File: src/rtl/seg_pkg.sv
// Glyph table and decoder shared by the 7-segment encoder and the readback path.
// Segments are active-low: bit0=a .. bit6=g.
package seg_pkg;

  localparam logic [6:0] SEG_BLANK = 7'h7F;

  localparam logic [6:0] SEG_GLYPH [16] = '{
    7'h40, 7'h79, 7'h24, 7'h30, 7'h19, 7'h12, 7'h02, 7'h78,
    7'h00, 7'h10, 7'h08, 7'h03, 7'h46, 7'h21, 7'h06, 7'h0E
  };

  typedef struct packed {
    logic [3:0] nib;
    logic       blank;
    logic       illegal;
  } seg_dec_t;

  function automatic seg_dec_t seg_decode(input logic [6:0] pat);
    seg_dec_t d;
    d.nib     = 4'h0;
    d.blank   = (pat == SEG_BLANK);
    d.illegal = (pat != SEG_BLANK);
    for (int i = 0; i < 16; i++) begin
      if (pat == SEG_GLYPH[i]) begin
        d.nib     = 4'(i);
        d.illegal = 1'b0;
      end
    end
    return d;
  endfunction

endpackage

File: src/rtl/seg_readback_filter.sv
// One digit of the readback: input synchroniser, stability filter and glyph decode.
// A digit is stable once its pattern has been seen STABLE_CYCLES times in a row.
module seg_readback_filter
  import seg_pkg::*;
#(
  parameter int SYNC_STAGES   = 2,
  parameter int STABLE_CYCLES = 4
) (
  input  logic       clk,
  input  logic       rst,
  input  logic [6:0] seg,
  output logic [3:0] nib,
  output logic       blank,
  output logic       illegal,
  output logic       stable,
  output logic       err
);

  localparam int CNT_W = (STABLE_CYCLES > 1) ? $clog2(STABLE_CYCLES) : 1;
  localparam logic [CNT_W-1:0] CNT_MAX = CNT_W'(STABLE_CYCLES - 1);

  logic [6:0]       sync [SYNC_STAGES];
  logic [6:0]       prev;
  logic [CNT_W-1:0] cnt;
  seg_dec_t         dec;

  // Synchroniser resets to the blank pattern so reset release looks like an unlit display.
  always_ff @(posedge clk or posedge rst) begin
    if (rst) begin
      for (int i = 0; i < SYNC_STAGES; i++) sync[i] <= SEG_BLANK;
    end else begin
      sync[0] <= seg;
      for (int i = 1; i < SYNC_STAGES; i++) sync[i] <= sync[i-1];
    end
  end

  always_ff @(posedge clk or posedge rst) begin
    if (rst) begin
      prev <= SEG_BLANK;
      cnt  <= '0;
      err  <= 1'b0;
    end else begin
      if (sync[SYNC_STAGES-1] != prev) begin
        prev <= sync[SYNC_STAGES-1];
        cnt  <= '0;
      end else if (cnt != CNT_MAX) begin
        cnt <= cnt + 1'b1;
      end
      err <= stable & dec.illegal;
    end
  end

  assign dec     = seg_decode(prev);
  assign stable  = (cnt == CNT_MAX);
  assign nib     = dec.nib;
  assign blank   = dec.blank;
  assign illegal = dec.illegal;

endmodule

File: src/rtl/seg_readback.sv
// Reads six active-low 7-segment buses back into a 24-bit hex word, emitting a
// snapshot on valid/ready whenever the stable display content changes.
module seg_readback
  import seg_pkg::*;
#(
  parameter int SYNC_STAGES   = 2,
  parameter int STABLE_CYCLES = 4,
  parameter int MISS_W        = 8
) (
  input  logic              clk,
  input  logic              rst,
  input  logic [6:0]        SEG0,
  input  logic [6:0]        SEG1,
  input  logic [6:0]        SEG2,
  input  logic [6:0]        SEG3,
  input  logic [6:0]        SEG4,
  input  logic [6:0]        SEG5,
  output logic [23:0]       word_o,
  output logic [5:0]        blank_o,
  output logic              word_valid,
  input  logic              word_ready,
  output logic [5:0]        err_o,
  output logic [MISS_W-1:0] missed_o
);

  localparam logic [0:0] IDLE = 1'b0;
  localparam logic [0:0] PEND = 1'b1;

  logic [6:0]  seg_in [6];
  logic [23:0] cand_word;
  logic [5:0]  cand_blank;
  logic [5:0]  illegal;
  logic [5:0]  stable;
  logic [29:0] cand;
  logic        eligible;

  logic [0:0]  state;
  logic [29:0] last_emitted;
  logic        has_emitted;
  logic [29:0] last_missed;
  logic        has_missed;

  assign seg_in[0] = SEG0;
  assign seg_in[1] = SEG1;
  assign seg_in[2] = SEG2;
  assign seg_in[3] = SEG3;
  assign seg_in[4] = SEG4;
  assign seg_in[5] = SEG5;

  for (genvar g = 0; g < 6; g++) begin : g_digit
    seg_readback_filter #(
      .SYNC_STAGES  (SYNC_STAGES),
      .STABLE_CYCLES(STABLE_CYCLES)
    ) u_filter (
      .clk    (clk),
      .rst    (rst),
      .seg    (seg_in[g]),
      .nib    (cand_word[4*g +: 4]),
      .blank  (cand_blank[g]),
      .illegal(illegal[g]),
      .stable (stable[g]),
      .err    (err_o[g])
    );
  end

  // Combinational illegal flag gates eligibility so a bad glyph never reaches the handshake.
  assign eligible = (&stable) & ~(|illegal);
  assign cand     = {cand_word, cand_blank};

  always_ff @(posedge clk or posedge rst) begin
    if (rst) begin
      state        <= IDLE;
      word_o       <= '0;
      blank_o      <= '0;
      word_valid   <= 1'b0;
      last_emitted <= '0;
      has_emitted  <= 1'b0;
      last_missed  <= '0;
      has_missed   <= 1'b0;
      missed_o     <= '0;
    end else begin
      case (state)
        IDLE: begin
          if (eligible && (!has_emitted || cand != last_emitted)) begin
            word_o       <= cand_word;
            blank_o      <= cand_blank;
            word_valid   <= 1'b1;
            last_emitted <= cand;
            has_emitted  <= 1'b1;
            state        <= PEND;
          end
        end
        PEND: begin
          if (word_ready) begin
            word_valid <= 1'b0;
            state      <= IDLE;
          end
          // Each distinct superseding snapshot is counted once, even on the handshake cycle.
          if (eligible && cand != last_emitted && !(has_missed && cand == last_missed)) begin
            if (missed_o != {MISS_W{1'b1}}) missed_o <= missed_o + 1'b1;
            last_missed <= cand;
            has_missed  <= 1'b1;
          end
        end
        default: state <= IDLE;
      endcase
    end
  end

endmodule
File: config.mk
export PLATFORM = ihp-sg13g2
export DESIGN_NAME = seg_readback
export DESIGN_NICKNAME = d
export VERILOG_FILES = /design/src/rtl/seg_pkg.sv /design/src/rtl/seg_readback_filter.sv /design/src/rtl/seg_readback.sv
export SDC_FILE = /design/constraint.sdc
export NUM_CORES = 1
export LEC_CHECK = 0
export BUFFER_PORTS_ARGS = -buffer_cell sg13g2_buf_4
export CORE_UTILIZATION = 30
export DETAILED_ROUTE_END_ITERATION = 16
export PLACE_DENSITY = 0.56
export SYNTH_ARGS = -nofsm -noshare
export SYNTH_HDL_FRONTEND = slang
export SYNTH_HIERARCHICAL = 1
export SYNTH_SLANG_ARGS = --single-unit
File: constraint.sdc
create_clock -name clk -period 3.6 [get_ports clk]
set_clock_uncertainty 0.2 [all_clocks]
set_input_delay 0.18 -clock clk [delete_from_list [all_inputs] [get_ports clk]]
set_output_delay 0.18 -clock clk [all_outputs]
set_load 0.005 [all_outputs]
# After elaboration in Yosys (flattened, before gate mapping)
# Cells that the tools add are included.
[word_totals]
register_bits = 246
output_inout_bits = 45
[classes]
addsub = 7
n_eq_ne = 125
muxes = 204
bitwise = 9
reduce_logical = 25
[ops]
columns = ["op", "n"]
rows = [
  ["$eq A7 B7 Y1 const B", 30],
  ["$mux W4", 48],
  ["$eq A7 B5 Y1 const B", 18],
  ["$eq A7 B6 Y1 const B", 18],
  ["$mux W1", 106],
  ["$eq A7 B2 Y1 const B", 12],
  ["$eq A7 B4 Y1 const B", 12],
  ["$mux W3", 24],
  ["$mux W2", 24],
  ["$eq A7 B3 Y1 const B", 6],
  ["$logic_not A7 Y1", 6],
  ["$ne A7 B7 Y1", 6],
  ["$ne A7 B7 Y1 const B", 6],
  ["$eq A30 B30 Y1", 1],
  ["$ne A30 B30 Y1", 1],
  ["$ne A2 B2 Y1 const B", 8],
  ["$add A2 B1 Y2 const B", 6],
  ["$eq A2 B2 Y1 const B", 6],
  ["$reduce_bool A2 Y1", 6],
  ["$add A8 B1 Y8 const B", 1],
  ["$ne A8 B8 Y1 const B", 1],
  ["$and A1 B1 Y1", 7],
  ["$reduce_and A2 Y1", 3],
  ["$reduce_and A6 Y1", 1],
  ["other kinds (7)", 13],
]

# Longest topological paths before layout
# Gate-level depths: netlist (run 1).
[logic_depth]
depth_word = 23
ltp_mapped = 14

# By module
# The synthesis (run 1) kept the hierarchy.
[modules_own_cells]
columns = ["mod", "instances", "cells_per_inst", "area_per_inst_um2"]
rows = [
  ["seg_readback_filter (g_digit[2].u_filter ...)", 4, 117, 2137.2],
  ["seg_readback", 1, 261, 6290.5],
  ["seg_readback_filter (g_digit[0].u_filter)", 1, 129, 2260.7],
  ["seg_readback_filter (g_digit[1].u_filter)", 1, 123, 2175.3],
]

# Worst setup path after synthesis (run 1)
# OpenSTA, ideal clock, no wires.
[synth_timing]
path_kind = "register to register"
from = "reg g_digit[1].u_filter.prev[5]"
to = "reg word_o[7]"
setup_time_ns = 0.123
arrival_time_ns = 1.750
required_time_ns = 3.277
path_slack_ns = 1.527
path_stages_with_launch = 15
n_path_buf = 3
period_less_slack_ns = 2.073
cell_sequence = "dfrbpq_1 buf_8 or2_1 or2_1 o21ai_1 a22oi_1 o21ai_1 xnor2_1 nand4_1 nor4_2 nand3_1 nand2b_1 buf_4 buf_8 mux2_1"
[synth_via]
word_cells_on_any_way = 56
cone_classes = "18 x eq/ne; 31 x mux; 2 x bitwise; 5 x reduce/logical"
[synth_lines]
columns = ["element", "line", "text"]
rows = [
  ["start, declared", "seg_readback_filter.sv:23", "logic [6:0] prev;"],
  ["start signal, assigned", "seg_readback_filter.sv:44", "prev <= sync[SYNC_STAGES-1];"],
  ["$eq A7 B6 Y1", "seg_pkg.sv:24", "if (pat == SEG_GLYPH[i]) begin"],
  ["$mux W2 (2 in series)", "seg_pkg.sv:24", ""],
  ["$mux W3 (4 in series)", "seg_pkg.sv:24", ""],
  ["$mux W4 (7 in series)", "seg_pkg.sv:24", ""],
  ["$mux W4 (*)", "seg_pkg.sv:24", ""],
  ["named net cand[11]", "seg_readback.sv:34", "logic [29:0] cand;"],
  ["$ne A30 B30 Y1 (*)", "seg_readback.sv:84", "if (eligible && (!has_emitted || cand != last_emitted)) begin"],
  ["$logic_or A1 B1 Y1 (*)", "seg_readback.sv:84", ""],
  ["$logic_and A1 B1 Y1 (*)", "seg_readback.sv:84", ""],
  ["$reduce_and A2 Y1 (no line) (*)", "-", ""],
  ["end signal, assigned", "seg_readback.sv:85", "word_o <= cand_word;"],
  ["end, declared", "seg_readback.sv:18", "output logic [23:0] word_o,"],
]
# Mark *: on every way through the listed nets, which the timed path passes. The rest lies on a longest branch.
# A chain may end at the register's enable or synchronous reset.

# Worst setup path in the final report (run 1)
[layout_timing]
from = "reg g_digit[5].u_filter.prev[0]"
to = "reg last_missed[16]"
[layout_via]
word_cells_on_any_way = 59
cone_classes = "19 x eq/ne; 31 x mux; 2 x bitwise; 7 x reduce/logical"
[layout_lines]
columns = ["element", "line", "text"]
rows = [
  ["start, declared", "seg_readback_filter.sv:23", ""],
  ["start signal, assigned", "seg_readback_filter.sv:44", ""],
  ["$logic_not A7 Y1", "seg_pkg.sv:24", ""],
  ["$mux W4 (7 in series)", "seg_pkg.sv:24", ""],
  ["$mux W4 (*)", "seg_pkg.sv:24", ""],
  ["named net cand[29]", "seg_readback.sv:34", ""],
  ["$eq A30 B30 Y1", "seg_readback.sv:99", "if (eligible && cand != last_emitted && !(has_missed && cand == last_missed)) begin"],
  ["$logic_and A1 B1 Y1", "seg_readback.sv:99", ""],
  ["$logic_not A1 Y1", "seg_readback.sv:99", ""],
  ["$logic_and A1 B1 Y1 (*)", "seg_readback.sv:99", ""],
  ["$reduce_and A2 Y1 (no line) (*)", "-", ""],
  ["end signal, assigned", "seg_readback.sv:101", "last_missed <= cand;"],
  ["end, declared", "seg_readback.sv:40", "logic [29:0] last_missed;"],
]
# Marks and branches as above.

==> results.cfg, run 1 <==
[setup_path]
rrSetupSlack_ps = 760
worstPathMaxFanout = 8
critical_path.cell_chain = buf_1, buf_1, and2_1, a22oi_1, o21ai_1, nor3_1, nor4_1, nand3_1, a221oi_1, buf_2, buf_1, mux2_1
worstReg2RegEnd = last_missed[16]$_DFFE_PP0P_
r2r_start = g_digit[5].u_filter/prev[0]$_DFFE_PP1P_
crit_path_top_delay_cell = o21ai_1
setup.worst_path.class = flop to flop
timing.reg2reg.worst_path_depth = 12
path_delay_family = buffers and inverters
worstPathArrival_ps = 2830
critical_path_s_largest_stage_delay_ps = 350
critPathLaunchType = flop
worst_setup_path_end_kind = flop
required_ps = 3580
timing.critical_path.from = g_digit[5].u_filter/prev[0]$_DFFE_PP1P_
timing.critical_path.buf_inv = 4
cpMostUsedCell = buf_1

[routing]
final_antenna_net_count = 0
number_of_drc_violations_after_detailed_routing = 0
dr_total_vias = 7196
detailed_route_vias_per_instance = 6.07
detail_route.first_pass.iterations = 4
dr.first_iter.drc_count = 322
post_detailed_routing_wire_length_mm = 32.3
wl_per_cell_um = 27.3

[logic_synthesis]
synth_top_area_share_pct = 54.9
postSynthCellCount = 981
number_of_library_cell_types_mapped_by_synthesis = 35
synthDominantAreaCellType = dfrbpq_1
ys_ff_latch = 216
avgSynthCellArea_um2 = 19.6
synth_nets = 1026
post_synth_main_area_contributors = dfrbpq_1 55%, xnor2_1 6.4%, mux2_1 6.1%
yosysWarnings = 9
synth.cell_area_mm2 = 0.0193
synth_sequential_area_ratio_pct = 54.9

[timing]
fin_crit_ps = 2840
pins_over_their_fanout_limit = 0
rsz_0062_raised_after_global_routing = false
hold-worst-slack_ps = 0.686
max_slew_margin_vs_limit_pct = 79.6
setup_viol = 0
clock.fmax_mhz = 352
final.period_utilization_pct = 79.0
hold_viol = 0
finalSetupTns_ps = 0
slew_violations = 0
tightestPinTransition_ps = 512

[hold_path]
min_from = g_digit[4].u_filter/sync[11]$_DFF_PP1_
whs_path_depth = 0
holdCritPathClass = flop to flop
hold_path_end = g_digit[4].u_filter/sync[4]$_DFF_PP1_

[floorplanning]
ios = 90
placement_rows = 66
die_w_um = 288
fp.coreArea_mm2 = 0.0631
design.die.area_mm2 = 0.0832
initial_core_util_pct = 30.5
num_tap_cells = 0
die_span_in_y_um = 288

[global_route]
antenna_found_initial = 0
via_count_of_the_first_global_routing_pass = 7552
grt_start_max_net_pins = 9
wire_length_of_the_first_global_routing_pass_mm = 50.3
track_usage_pct = 5.03
grt.overflow.total = 0

[final_layout]
final-seq-area_mm2 = 0.0106
layout.cells.most_common = dfrbpq_1
final_cell_mix = 216 x dfrbpq_1, 89 x buf_4, 85 x xnor2_1, 85 x inv_1, 83 x dlygate4sd3_1
layout-area-overhead-vs-synth_pct = 17.4
num_antenna_cells = 0
nNetsFinal = 1231
finalInstanceArea_mm2 = 0.0226
post_layout_nonfiller_instances = 1185
drive_above_1_share_pct = 12.2
fillerInstances = 3924
multi_input_area_mm2 = 0.00694

[clock_tree]
clock_sink_count = 216
worstSkewPairLatency_ps = 300
clock_tree.buffer_depth = 3
cts_buffers = 32
worst_setup_hold_path_clk_slew_ps = 30
cts_tree = built
cts-root-buf = buf_8
post_cts.repair.setup_buffers = 0
clock_tree.htree_level_count = 2

[place]
hpwlAfterDp_mm = 24.6
number_of_input_and_output_port_buffers_inserted = 89
post_dp_cell_area_mm2 = 0.0199
place.gp.congestion = 0.489
post-place-cells = 1069

[run]
drv.max_cap_violation_count = 0

[power_and_ir_drop]
report.power.total_mw = 5.49
share_seq_of_total_power_pct = 60.2
combinationalPowerShare_pct = 5.4
power_frac_clock_pct = 34.4
total_power_density_per_cell_area_mw_per_mm2 = 243
total_leakage_power_nw = 2690
p_switching_mw = 0.838
largest_voltage_drop_on_the_vdd_net_mv = 4.95
switching_share_pct = 15.3
p_int_mw = 4.65

[outcome]
run_status = finished, final reports clean
worst max path at each step:
stage,to,cells after the start,slack [ps]
after floorplan,word_o[7]$_DFFE_PP0P_,14,1530
after global placement,last_missed[16]$_DFFE_PP0P_,12,730
after detailed placement,last_missed[17]$_DFFE_PP0P_,12,700
after CTS,last_missed[16]$_DFFE_PP0P_,12,700
after global routing,last_missed[16]$_DFFE_PP0P_,12,470
final,last_missed[16]$_DFFE_PP0P_,12,760
worst reg2reg max path, stage delays in order, from the launching register on:
cell and delay [ps]:
dfrbpq_1 180, buf_1 160, buf_1 190, and2_1 120, a22oi_1 60, o21ai_1 350, nor3_1 140, nor4_1 290
nand3_1 140, a221oi_1 270, buf_2 220, buf_1 200, mux2_1 200
layout make-up:
class	count	share of cell area, %
clock buffers	33	6.13
inverters	85	2.04
multi-input cells	594	30.6
flip-flops and latches	216	46.7
repair buffers	257	14.4
state kept, by name, indices dropped and copies added (netlist names):
name                   count
g_digit.u_filter/sync     84
g_digit.u_filter/prev     42
last_missed               30
word_o                    24
g_digit.u_filter/cnt      12
missed_o                   8
g_digit.u_filter/err       6
blank_o                    5
has_emitted                1
has_missed                 1
last_emitted               1
state                      1
word_valid                 1
cells in the mapped netlist:
master      n
a21o_1     13
a21oi_1    26
a221oi_1    5
a22oi_1    22
and2_1     29
and3_1      7
and4_1      5
buf_1      42
buf_16      5
buf_2       2
buf_4      14
buf_8      23
dfrbpq_1  216
inv_1      85
mux2_1     65
nand2_1    33
nand2b_1   24
nand2b_2    2
nand3_1    38
nand3b_1   11
nand4_1    41
nor2_1     26
nor2_2      7
nor2b_1    12
nor2b_2     4
nor3_1     26
nor3_2      1
nor4_1     13
nor4_2      6
o21ai_1    45
or2_1      15
or3_1       2
or4_1       1
xnor2_1    85
xor2_1     30
per-stage QoR:
step           utilization [%]  worst slack (ps)
2_1_floorplan                -              1530
3_3_place_gp              31.5               730
3_5_place_dp              31.5               703
4_1_cts                   35.9               704
5_1_grt                   35.9               465
6_report                  35.9               757
routing by layer:
| layer | vias to the layer above | GRT usage, % | routed length [um] |
|---|---|---|---|
| Metal3 | 129 | 7.97 | 14200 |
| Metal1 | 3860 | - | - |
| Metal5 | - | 0 | 21 |
| Metal2 | 3202 | 12.5 | 17300 |
| Metal4 | 5 | 0.0717 | 722 |
kinds of logic after synthesis:
| family | Yosys count | share of synthesized area (%) |
|---|---|---|
| simple gates | 303 | 15.4 |
| mux | 65 | 6.12 |
| buf+inv | 171 | 9.12 |
| xor+xnor | 115 | 8.66 |
| compound gates | 111 | 5.81 |
| flops | 216 | 54.9 |
repair_timing:
item / CTS / global route
hold endpoints to repair: 84 / 0
resized for setup: 0 / 0
hold buffers: 83 / 0
power by group through the flow:
| stage | clock network (mW) | logic, mW | registers, mW |
|---|---|---|---|
| floorplan | 0 | 0.207 | 3.32 |
| global placement | 0 | 0.243 | 3.33 |
| detailed placement | 0 | 0.242 | 3.33 |
| CTS | 1.92 | 0.298 | 3.30 |
| global route | 2.00 | 0.327 | 3.31 |
| finish | 1.89 | 0.298 | 3.30 |
Power figures use the tool's default switching activity.
==> inputs of run 2 (changes only) <==
ABC_AREA = 1   (was unset)
PLACE_DENSITY = 0.58   (was 0.56)
clock period = 2.5 ns   (was 3.6 ns; I/O delays follow)
==> run 2 against run 1 <==
Compared with the run above: clock power up 45%; global-route usage up 0.37 points; power up 44%; critical path depth up 4; sequential share of layout area down 3.8 points; design area up 8.8%; synthesized cell count up 31%; combinational power up 42%; count of clock-buffer cells in the layout unchanged; sequential cell count unchanged.
==> results.cfg, run 2 <==
[timing]
pins_over_their_fanout_limit = 0
tightestPinTransition_ps = 304
clock.fmax_mhz = 438
final.period_utilization_pct = 91.3
slew_violations = 0
max_slew_margin_vs_limit_pct = 87.9
hold_viol = 0
post-route-worst-setup-slack_ps = 218
setup_viol = 0
fin_crit_ps = 2280

[power_and_ir_drop]
largest_voltage_drop_on_the_vdd_net_mv = 3.24
power_frac_clock_pct = 34.5
p_int_mw = 6.68
combinationalPowerShare_pct = 5.3
switching_share_pct = 15.7
total_power_density_per_cell_area_mw_per_mm2 = 322
share_seq_of_total_power_pct = 60.1
total_leakage_power_nw = 2830
p_switching_mw = 1.24

[logic_synthesis]
synth.cell_area_mm2 = 0.0206
number_of_library_cell_types_mapped_by_synthesis = 29
synth_sequential_area_ratio_pct = 51.5
synth_nets = 1326
synth_top_area_share_pct = 51.5
synth_xor_area_share_pct = 5.65
yosys-mux-area-fraction_pct = 0
post_synth_main_area_contributors = dfrbpq_1 51%, nand2_2 5.5%, nand2_1 5.5%
yosys.area_share.simple_pct = 27.8
synth.top_cells.by_count = 216 x dfrbpq_1, 155 x nand2_1, 153 x inv_1, 120 x nor2_1, 104 x nand2_2
avgSynthCellArea_um2 = 16.1
postSynthCellCount = 1281
synth_top_flop_cell = dfrbpq_1
largest_family_of_logic_cells_by_synthesized_area = simple AND/OR/NAND/NOR gates
synth_compound_gate_area_share_pct = 5.45
yosysWarnings = 9
synthDominantAreaCellType = dfrbpq_1
ys_ff_latch = 216
synth_most_common_cell = dfrbpq_1

[setup_path]
worstReg2RegEnd = last_missed[12]$_DFFE_PP0P_
required_ps = 2490
worst_setup_path_endpoint = last_missed[12]$_DFFE_PP0P_
wp_depth = 16
crit_path_top_delay_cell = dfrbpq_1
critPathLaunchType = flop
timing.reg2reg.worst_path_depth = 16
critical_path.cell_chain = nand3_1, nor3_2, nor2_2, nand3_1, buf_2, nor2_1, nor2_1, nand3_1, nor2_1, nand3_1, a21oi_2, nand2_2, buf_8, buf_8, nor2_2, a21oi_2
worstPathMaxFanout = 8
cpMostUsedCell = nand3_1
timing.critical_path.from = g_digit[0].u_filter/prev[6]$_DFFE_PP1P_
worstPathArrival_ps = 2270
rrSetupSlack_ps = 220
setup.worst_path.class = flop to flop
r2r_start = g_digit[0].u_filter/prev[6]$_DFFE_PP1P_
path_delay_family = simple AND/OR/NAND/NOR gates
worst_setup_path_end_kind = flop
timing.critical_path.buf_inv = 3
critical_path_s_largest_stage_delay_ps = 260

[place]
number_of_input_and_output_port_buffers_inserted = 89
worst_setup_timing_slack_at_the_placement_stage_ps = 34.8
place.gp.congestion = 0.499
hpwlAfterDp_mm = 28.6

[floorplanning]
num_tap_cells = 0
initial_core_util_pct = 30.6
placement_rows = 68
die_w_um = 297
ios = 90
die_span_in_y_um = 297
fp.coreArea_mm2 = 0.0671
design.die.area_mm2 = 0.0881

[final_layout]
layout.cells.most_common = dfrbpq_1
final_cell_mix = 215 x dfrbpq_1, 153 x nand2_1, 153 x inv_1, 120 x nor2_1, 106 x nand2_2
num_antenna_cells = 0
register_with_the_most_flip_flops = g_digit.u_filter/sync
layout-area-overhead-vs-synth_pct = 19.7
fillerInstances = 4222
max_ffs_per_register = 84
largest_registers = g_digit.u_filter/sync: 84 flops, g_digit.u_filter/prev: 42 flops, last_missed: 30 flops
postLayoutCoreUtil_pct = 36.7
drive_above_1_share_pct = 28.8
nNetsFinal = 1560

[global_route]
grt.overflow.total = 0
track_usage_pct = 5.40
wire_length_of_the_first_global_routing_pass_mm = 57.4
grt.metal2_usage_pct = 12.7
global_routing_metal4_resource_utilization_pct = 0.0242
grt_start_max_net_pins = 9
grt_util_metal3_pct = 9.18
busiest_layer_in_global_routing = Metal2
antenna_found_initial = 0
via_count_of_the_first_global_routing_pass = 8931

[routing]
detail_route.first_pass.iterations = 4
dr_total_vias = 8352
number_of_drc_violations_after_detailed_routing = 0
post_detailed_routing_wire_length_mm = 35.9
final_antenna_net_count = 0
wl_per_cell_um = 23.7
detailed_route_vias_per_instance = 5.52
dr.first_iter.drc_count = 364

[hold_path]
holdCritPathClass = flop to flop

[clock_tree]
clock_sink_count = 216
clock_tree.buffer_depth = 3
cts-root-buf = buf_8
cts_tree = built
clock_tree.htree_level_count = 2
worst_setup_hold_path_clk_slew_ps = 30
cts_buffers = 32
worstSkewPairLatency_ps = 310

[outcome]
run_status = finished, final reports clean

[run]
drv.max_cap_violation_count = 0
==> run 2: worst min-delay path by stage <==
stage	cells after the start	endpoint	start
after floorplan	1	g_digit[0].u_filter/sync[10]$_DFF_PP1_	SEG0[3]
after global placement	0	g_digit[0].u_filter/sync[5]$_DFF_PP1_	g_digit[0].u_filter/sync[12]$_DFF_PP1_
after detailed placement	0	g_digit[0].u_filter/sync[5]$_DFF_PP1_	g_digit[0].u_filter/sync[12]$_DFF_PP1_
after CTS	0	g_digit[1].u_filter/prev[6]$_DFFE_PP1P_	g_digit[1].u_filter/sync[6]$_DFF_PP1_
after global routing	0	g_digit[1].u_filter/prev[6]$_DFFE_PP1P_	g_digit[1].u_filter/sync[6]$_DFF_PP1_
final	0	g_digit[1].u_filter/prev[6]$_DFFE_PP1P_	g_digit[1].u_filter/sync[6]$_DFF_PP1_
==> run 2: metrics by stage <==
step	hold slack [ps]	cells	instance area [um2]	setup TNS [ps]	total power, mW
2_1_floorplan	-24.2	1281	20600	0	5.03
5_1_grt	12.2	1514	24600	-3.71	8.16
3_5_place_dp	-15.8	1382	21700	0	5.14
4_1_cts	8.88	1501	24500	0	7.97
3_3_place_gp	-15.7	1382	21700	0	5.14
6_report	10.6	1514	24600	0	7.93
==> run 2: kinds of logic after synthesis <==
kind of cell	after synthesis
buffers and inverters	253
AO/OA/AOI/OAI	102
XOR/XNOR	80
flip-flops	216
AND/OR/NAND/NOR	630
==> run 2: power groups by stage <==
stage	Clock [mW]	Combinational, mW	Sequential [mW]
floorplan	0	0.235	4.79
detailed placement	0	0.339	4.80
CTS	2.79	0.422	4.77
global route	2.91	0.468	4.78
global placement	0	0.337	4.80
finish	2.74	0.423	4.77
==> run 2: worst register-to-register path: stages (launching register included) <==
cell and delay [ps]:
dfrbpq_1 260, nand3_1 190, nor3_2 130, nor2_2 70, nand3_1 120, buf_2 160, nor2_1 80, nor2_1 70
nand3_1 80, nor2_1 90, nand3_1 100, a21oi_2 120, nand2_2 160, buf_8 140, buf_8 90, nor2_2 60
a21oi_2 40
==> run 2: area by class of cell <==
| type | instances | area, um2 | share of cell area (%) |
|---|---|---|---|
| Sequential cell | 216 | 10600 | 43.0 |
| Multi-Input combinational cell | 812 | 8010 | 32.5 |
| Timing Repair Buffer | 258 | 3460 | 14.1 |
| Clock buffer | 33 | 1390 | 5.64 |
| Inverter | 195 | 1180 | 4.78 |
==> run 2: routing by layer <==
metal	wire, um	vias up
Metal2	18700	3667
Metal5	0	-
Metal3	16600	102
Metal4	555	0
Metal1	-	4583
==> run 2: what timing repair did <==
| action | in CTS | in global routing |
|---|---|---|
| gates resized for setup | 0 | 14 |
| hold endpoints to repair | 96 | 0 |
| setup buffers | 0 | 13 |
| endpoints found under the setup margin | 0 | 64 |
| hold buffers | 86 | 0 |
